`config.mk`:
```
export PLATFORM = ihp-sg13g2
export DESIGN_NAME = mem_arbiter
export DESIGN_NICKNAME = d
export VERILOG_FILES = /design/src/rtl/mem_arbiter.sv
export SDC_FILE = /design/constraint.sdc
export NUM_CORES = 1
export LEC_CHECK = 0
export ABC_AREA = 1
export BUFFER_PORTS_ARGS = -buffer_cell sg13g2_buf_4
export CORE_MARGIN = 30
export CORE_UTILIZATION = 40
export CTS_BUF_LIST = sg13g2_buf_4
export DETAILED_ROUTE_END_ITERATION = 8
export HOLD_SLACK_MARGIN = 0.05
export MAX_ROUTING_LAYER = Metal4
export PLACE_DENSITY = 0.69
export SKIP_LAST_GASP = 1
export SLEW_MARGIN = 40
export SYNTH_ARGS = -nofsm -noshare
export SYNTH_HDL_FRONTEND = slang
export SYNTH_SLANG_ARGS = --single-unit
```
`constraint.sdc`:
```
create_clock -name clk -period 1.3 [get_ports clk]
set_input_delay 0.26 -clock clk [delete_from_list [all_inputs] [get_ports clk]]
set_output_delay 0.26 -clock clk [all_outputs]
set_load 0.02 [all_outputs]
```
`src/rtl/mem_arbiter.sv`:
```
// Two-requester (instruction/data) arbiter in front of a single-port backing memory.
// Optional macro ARB_RR_EN selects round-robin arbitration; default is fixed D-priority.
module mem_arbiter #(
  parameter int BURST_LOG2 = 2
) (
  input  logic                  clk,
  input  logic                  rst_n,
  input  logic                  i_req,
  input  logic [31:0]           i_addr,
  input  logic                  d_req,
  input  logic                  d_we,
  input  logic [31:0]           d_addr,
  input  logic [31:0]           d_wdata,
  output logic                  i_stall,
  output logic                  d_stall,
  output logic                  i_rvalid,
  output logic                  d_rvalid,
  output logic                  i_done,
  output logic                  d_done,
  output logic [31:0]           rdata,
  output logic [BURST_LOG2-1:0] beat,
  output logic                  mem_req,
  output logic                  mem_we,
  output logic [31:0]           mem_addr,
  output logic [31:0]           mem_wdata,
  input  logic                  mem_ack,
  input  logic [31:0]           mem_rdata
);

  typedef enum logic [1:0] {IDLE, ISSUE, DONE} state_t;

  localparam logic OWN_I = 1'b0;
  localparam logic OWN_D = 1'b1;
  localparam int   OFS   = BURST_LOG2 + 2;

  state_t                state_reg, state_next;
  logic                  owner_reg;
  logic                  we_reg;
  logic [31:0]           addr_reg;
  logic [31:0]           wdata_reg;
  logic [BURST_LOG2-1:0] cnt_reg;
  logic                  grant_d;
  logic                  last_beat;
  logic                  beat_fire;
  logic                  any_req;

  assign any_req   = i_req | d_req;
  assign beat_fire = (state_reg == ISSUE) && mem_ack;
  // Writes are always single-beat, so the counter is 0 on their only beat.
  assign last_beat = we_reg || (cnt_reg == {BURST_LOG2{1'b1}});

`ifdef ARB_RR_EN
  logic last_owner_reg;

  assign grant_d = d_req && (!i_req || (last_owner_reg == OWN_I));

  always_ff @(posedge clk or negedge rst_n) begin
    if (!rst_n) begin
      last_owner_reg <= OWN_I;
    end else if ((state_reg == IDLE) && any_req) begin
      last_owner_reg <= grant_d;
    end
  end
`else
  assign grant_d = d_req;
`endif

  always_ff @(posedge clk or negedge rst_n) begin
    if (!rst_n) begin
      state_reg <= IDLE;
    end else begin
      state_reg <= state_next;
    end
  end

  always_comb begin
    state_next = state_reg;
    mem_req    = 1'b0;
    mem_we     = 1'b0;
    mem_addr   = 32'h0;
    mem_wdata  = 32'h0;
    i_done     = 1'b0;
    d_done     = 1'b0;
    case (state_reg)
      IDLE: begin
        if (any_req) state_next = ISSUE;
      end
      ISSUE: begin
        mem_req = 1'b1;
        mem_we  = we_reg;
        if (we_reg) begin
          mem_addr  = {addr_reg[31:2], 2'b00};
          mem_wdata = wdata_reg;
        end else begin
          mem_addr = {addr_reg[31:OFS], cnt_reg, 2'b00};
        end
        if (mem_ack && last_beat) state_next = DONE;
      end
      DONE: begin
        i_done     = (owner_reg == OWN_I);
        d_done     = (owner_reg == OWN_D);
        state_next = IDLE;
      end
      default: state_next = IDLE;
    endcase
  end

  assign i_stall = i_req && !((owner_reg == OWN_I) && (state_reg == DONE));
  assign d_stall = d_req && !((owner_reg == OWN_D) && (state_reg == DONE));

  always_ff @(posedge clk or negedge rst_n) begin
    if (!rst_n) begin
      owner_reg <= OWN_D;
      we_reg    <= 1'b0;
      addr_reg  <= 32'h0;
      wdata_reg <= 32'h0;
      cnt_reg   <= '0;
      rdata     <= 32'h0;
      beat      <= '0;
      i_rvalid  <= 1'b0;
      d_rvalid  <= 1'b0;
    end else begin
      i_rvalid <= 1'b0;
      d_rvalid <= 1'b0;
      if ((state_reg == IDLE) && any_req) begin
        owner_reg <= grant_d;
        we_reg    <= grant_d && d_we;
        addr_reg  <= grant_d ? d_addr : i_addr;
        wdata_reg <= d_wdata;
        cnt_reg   <= '0;
      end
      if (beat_fire) begin
        rdata    <= mem_rdata;
        beat     <= cnt_reg;
        i_rvalid <= !we_reg && (owner_reg == OWN_I);
        d_rvalid <= !we_reg && (owner_reg == OWN_D);
        cnt_reg  <= last_beat ? '0 : cnt_reg + 1'b1;
      end
    end
  end

endmodule

```
==> summary.md, run 1 <==
| Metric | Value |
|---|---|
| Run status | `finished, violations left` |
| Failing checks | `fanout limit, setup timing` |
| DR vias/cell | `5.08` |
| Clk sink count | `104` |
| Buffers added on ports | `233` |
| Final instance area | `13700 sq um` |
| DR vias | `4779` |
| Commonest non-fill, non-tap cell in the layout | `buf_4` |
| Detailed Place HPWL | `21600 microns` |
| R2R depth | `9` |
| Setup ws final | `-37.3 ps` |
| CTS Hold Bufs | `0` |
| Synthesis-stage register bit count | `104` |
| # rows | `40` |
| Htree depth | `4` |
| Die width | `212 microns` |
| TNS Setup | `-586 ps` |
| CP Capture Type | `primary output` |
| Crit Path Category | `reg -> out` |
| Cells after Synth | `625` |
| Final setup vio count | `35` |
| Synth warnings | `1` |
| Crit path max fanout | `5` |
| Hold WS | `132 ps` |
| Num CTS Buffers | `17` |
| Hold Fails Final Rpt | `0` |
| Fillers | `1229` |
| Total wire length | `25400 microns` |
| 1st-pass router iterations | `4` |
| Post-DRT Antenna Nets | `0` |
| GR Util Metal3 | `0.111` |
| WHS Path Cells | `3` |
| Worst-skew pair later-pin latency | `300 ps` |
| DRC | `0` |
| Global-route Metal2 utilization | `0.196` |
| Final period util | `1.03` |
| Number of global-route vias before repair | `5080` |
| Pin count of the biggest net entering global routing | `17` |
| Layout cell share with drive strength beyond 1 | `0.344` |
| Reg area | `5100 sq um` |
| GRT Util Overall | `0.103` |
| Data arrival, critical path | `1080 ps` |
| Worst slew pin tran | `270 ps` |
| Most frequent cells in the layout | `buf_4, nand2_1, inv_1` |
| Fin crit period | `1340 ps` |
| Synth cell types | `17` |
| Worst r2r src | `state_reg[1]` |
| Area leader, netlist | `dfrbpq_1` |
| Max Slew Vio Count | `0` |
| Worst flop-to-flop path endpoint | `rdata[5]` |
| Syn_area_per_cell | `14.7 sq um` |
| Ant. Diodes | `0` |
| Min-delay worst type | `in -> reg` |
| Sequential area share after synthesis | `0.554` |
| Starting Density | `0.402` |
| Final net count | `1068` |
| Metal4 Use GR | `0` |
| Die area | `44800 sq um` |
| Max_slew headroom | `0.892` |
| Core area | `22900 sq um` |
| GRT busiest layer | `Metal2` |
| FF-to-FF setup slack | `130 ps` |
| VDD IR-drop max | `37600 uV` |
| Element type at the critical path start | `register` |
| Avg WL per Cell | `27.0 microns` |
| Hold_sp | `d_wdata[20]` |
| # Taps | `0` |
| Area of the multi-input gates | `3200 sq um` |
| Root buf cell | `buf_4` |
| Die H | `212 microns` |
| Leak pwr | `0.687 uW` |
| Worst EP required | `1040 ps` |
| Layout Skew | `3.68 ps` |
| Max-fanout violation count | `1` |
| Antenna violations before repair | `0` |
| Synth Cell Area | `9190 sq um` |
| PwrDens | `1000 nW/um^2` |
| First-pass GRT wire length | `37100 microns` |
| CTS tree | `done` |
| Synth area leaders | `dfrbpq_1, nand2_1, o21ai_1, inv_1, nor2b_1` |
| I/O pin count | `240` |
| Placement Cell Area | `12800 sq um` |
| Clk slew on worst S/H paths | `50 ps` |
| Area grow syn2layout | `48.9%` |
| Initial drt markers | `177` |
| Power Total | `13700 uW` |
| Share of Yosys cell area claimed by the top area cell type | `0.554` |
| Core Util, Final | `0.599` |
| Fmax | `0.748 GHz` |
| Placer's final routability congestion estimate | `0.755` |
| Unrepaired setup endpoints after global routing | `yes` |
| Max-cap violations | `0` |
| Hold Crit Endpoint | `wdata_reg[20]` |
| Maximum buffer depth of the clock tree | `2` |
| GRT Residual Overflow | `0` |
kinds of logic (layout without fill, tap and decap cells):
| group | after synthesis | after routing | share of synthesized area |
|---|---|---|---|
| simple gates | 279 | 279 | 0.236 |
| buf+inv | 143 | 457 | 0.112 |
| flops | 104 | 104 | 0.554 |
| compound gates | 98 | 98 | 0.0967 |
| other cells | 1 | 2 | 0.000789 |
critical path: stages (launching register included):
cell	delay (ps)
dfrbpq_2	200
inv_4	30
nand2_2	60
buf_1	80
buf_2	80
buf_8	80
buf_4	80
nor2b_1	60
buf_4	120
where the power goes:
part / internal (uW) / switching [uW]
clock network: 497 / 683
logic: 2980 / 2720
registers: 6350 / 520
total: 9830 / 3920
through the flow:
stage / cells / setup WS, ps
floorplan: 626 / 282
global placement: 899 / 149
detailed placement: 901 / 101
CTS: 932 / -103
global route: 940 / -133
finish: 940 / -37.3
layer usage:
metal | up-vias | wire, microns | part of all wire
Metal1 | 2585 | - | -
Metal2 | 2134 | 14500 | 0.57
Metal3 | 60 | 10500 | 0.41
Metal4 | 0 | 357 | 0.014
Metal5 | - | 0 | 0
timing repair:
item	in CTS	in global routing
setup buffers	6	8
gates resized for setup	33	50
pin swaps	2	2
setup endpoints to repair	53	57
final cells by class:
cell class | count | area share
clock inverter | 8 | 0.00318
tie | 2 | 0.00106
sequential | 104 | 0.373
inverter | 105 | 0.0432
clock buffer | 17 | 0.0180
multi-input combinational | 377 | 0.234
timing repair buffer | 327 | 0.328
worst max path at each step:
stage / end / start / slack, ps / cells after the start
3_5_place_dp: rdata[5] / mem_ack / 100 / 7
3_3_place_gp: mem_wdata[10] / we_reg / 150 / 7
5_1_grt: mem_wdata[11] / state_reg[1] / -130 / 8
2_1_floorplan: mem_wdata[10] / state_reg[0] / 280 / 5
4_1_cts: mem_wdata[10] / state_reg[1] / -100 / 8
6_report: mem_addr[5] / state_reg[1] / -40 / 8
cells in the mapped netlist:
master / count
buf_2: 12
nor2_1: 10
nand3_1: 5
inv_2: 2
nand2_1: 193
inv_4: 2
nor2_2: 2
buf_1: 12
buf_4: 9
nor3_1: 6
nand2_2: 3
buf_8: 5
o21ai_1: 98
nor2b_1: 60
dfrbpq_1: 104
inv_1: 101
tielo: 1
(Power assumes the default switching activity.)
==> run 2: changes to the inputs <==
- MAX_ROUTING_LAYER: Metal4 -> default
==> run 2 against run 1 <==
Compared with the run above:
- the run still ends with fanout limit, setup timing unresolved
- largest cell class unchanged
- design area stayed put
- clock power hardly changed
- clock-buffer cell count stayed put
- largest power group unchanged
- routed wire length hardly changed
- highest routed layer unchanged
- critical endpoint unchanged
- hold slack better by 0.99 ps
- flip-flop and latch count stayed put
- core utilization stayed put
- via count is 0.52% higher
- register-to-register slack hardly changed
- first-iteration DRC count is 19% higher
==> summary.md, run 2 (synthesis results as in run 1) <==
| Metric | Value |
|---|---|
| Worst-skew pair later-pin latency | `300 ps` |
| Starting Density | `0.402` |
| GRT Util Overall | `0.0743` |
| Core area | `22900 sq um` |
| Maximum buffer depth of the clock tree | `2` |
| Final net count | `1068` |
| Post-DRT Antenna Nets | `0` |
| Max-fanout violation count | `1` |
| Crit path max fanout | `5` |
| Pin count of the biggest net entering global routing | `17` |
| FF-to-FF setup slack | `140 ps` |
| # Taps | `0` |
| TNS Setup | `-588 ps` |
| Max-cap violations | `0` |
| Worst slew pin tran | `274 ps` |
| Data arrival, critical path | `1080 ps` |
| Max_slew headroom | `0.891` |
| Min-delay worst type | `in -> reg` |
| Failing checks | `fanout limit, setup timing` |
| Worst EP required | `1040 ps` |
| Antenna violations before repair | `0` |
| Commonest non-fill, non-tap cell in the layout | `buf_4` |
| Initial drt markers | `210` |
| Placer's final routability congestion estimate | `0.600` |
| Htree depth | `4` |
| CP Capture Type | `primary output` |
| Run status | `finished, violations left` |
| Total wire length | `25400 microns` |
| Final period util | `1.03` |
| 1st-pass router iterations | `4` |
| Unrepaired setup endpoints after global routing | `yes` |
| Max Slew Vio Count | `0` |
| PwrDens | `1000 nW/um^2` |
| Layout cell share with drive strength beyond 1 | `0.344` |
| Die H | `212 microns` |
| Die width | `212 microns` |
| Buffers added on ports | `233` |
| Clk slew on worst S/H paths | `50 ps` |
| Layout Skew | `4.42 ps` |
| Die area | `44800 sq um` |
| DR vias/cell | `5.11` |
| Crit Path Category | `reg -> out` |
| CTS Hold Bufs | `0` |
| Ant. Diodes | `0` |
| Final setup vio count | `35` |
| # rows | `40` |
| Fmax | `0.749 GHz` |
| GRT Residual Overflow | `0` |
| Core Util, Final | `0.599` |
| Element type at the critical path start | `register` |
| Fin crit period | `1340 ps` |
| Detailed Place HPWL | `21600 microns` |
| CTS tree | `done` |
| Leak pwr | `0.687 uW` |
| First-pass GRT wire length | `37000 microns` |
| Root buf cell | `buf_4` |
| Hold Fails Final Rpt | `0` |
| DRC | `0` |
| Fillers | `1229` |
| I/O pin count | `240` |
| Avg WL per Cell | `27.0 microns` |
| Num CTS Buffers | `17` |
| Most frequent cells in the layout | `buf_4, nand2_1, inv_1` |
| DR vias | `4804` |
| Number of global-route vias before repair | `5041` |
| VDD IR-drop max | `37500 uV` |
| Clk sink count | `104` |
| Area grow syn2layout | `48.9%` |
| Setup ws final | `-35.6 ps` |
run 2: cell counts in the layout (fill, tap and decap cells not counted):
No cell type changed its count.
run 2: path summary, 6_finish.rpt:
check / start / end / depth (start not counted)
setup / recovery: state_reg[1] / mem_addr[5] / 8
max in group asynchronous: rst_n / rdata[6] / 3
hold reg to reg: owner_reg / d_rvalid / 1
setup reg to reg: state_reg[1] / rdata[4] / 9
hold / removal: d_wdata[20] / wdata_reg[20] / 3
min in group asynchronous: rst_n / wdata_reg[15] / 2
run 2: per-stage QoR:
step / hold slack, ps / area, sq um / instances / setup WS, ps / total power (uW)
6_report: 133 / 13700 / 940 / -35.6 / 13700
4_1_cts: 110 / 13300 / 932 / -103 / 13400
5_1_grt: 94.5 / 13700 / 940 / -129 / 14500
3_3_place_gp: 278 / 12800 / 899 / 149 / 11800
3_5_place_dp: 276 / 12800 / 901 / 101 / 11900
2_1_floorplan: 263 / 9200 / 626 / 282 / 9450
run 2: worst max-delay path: stages (launching register included):
cell and delay, ps:
dfrbpq_2 200, inv_4 30, nand2_2 60, buf_1 80, buf_2 80, buf_8 80
buf_4 80, nor2b_1 60, buf_4 120
run 2: area by class of cell:
class	instances	area, sq um	share of cell area
multi-input cells	377	3200	0.234
clock inverters	8	43.5	0.00318
inverters	105	591	0.0432
repair buffers	327	4500	0.328
tie cells	2	14.5	0.00106
flip-flops and latches	104	5100	0.373
clock buffers	17	247	0.0180
run 2: repair_timing:
item | CTS | global route
setup buffers | 6 | 8
gates resized for setup | 33 | 50
endpoints found under the setup margin | 53 | 57
pin swaps | 2 | 2
run 2: per-layer routing:
metal	global-route usage	vias to the layer above	routed length (microns)
Metal1	-	2587	-
Metal2	0.193	2158	14600
Metal3	0.113	59	10600
Metal4	0	0	202
Metal5	0	-	0
run 2: power breakdown:
group,internal (uW),total [uW],switching (uW)
combinational,2980,5690,2710
clock,497,1180,679
sequential,6350,6870,521
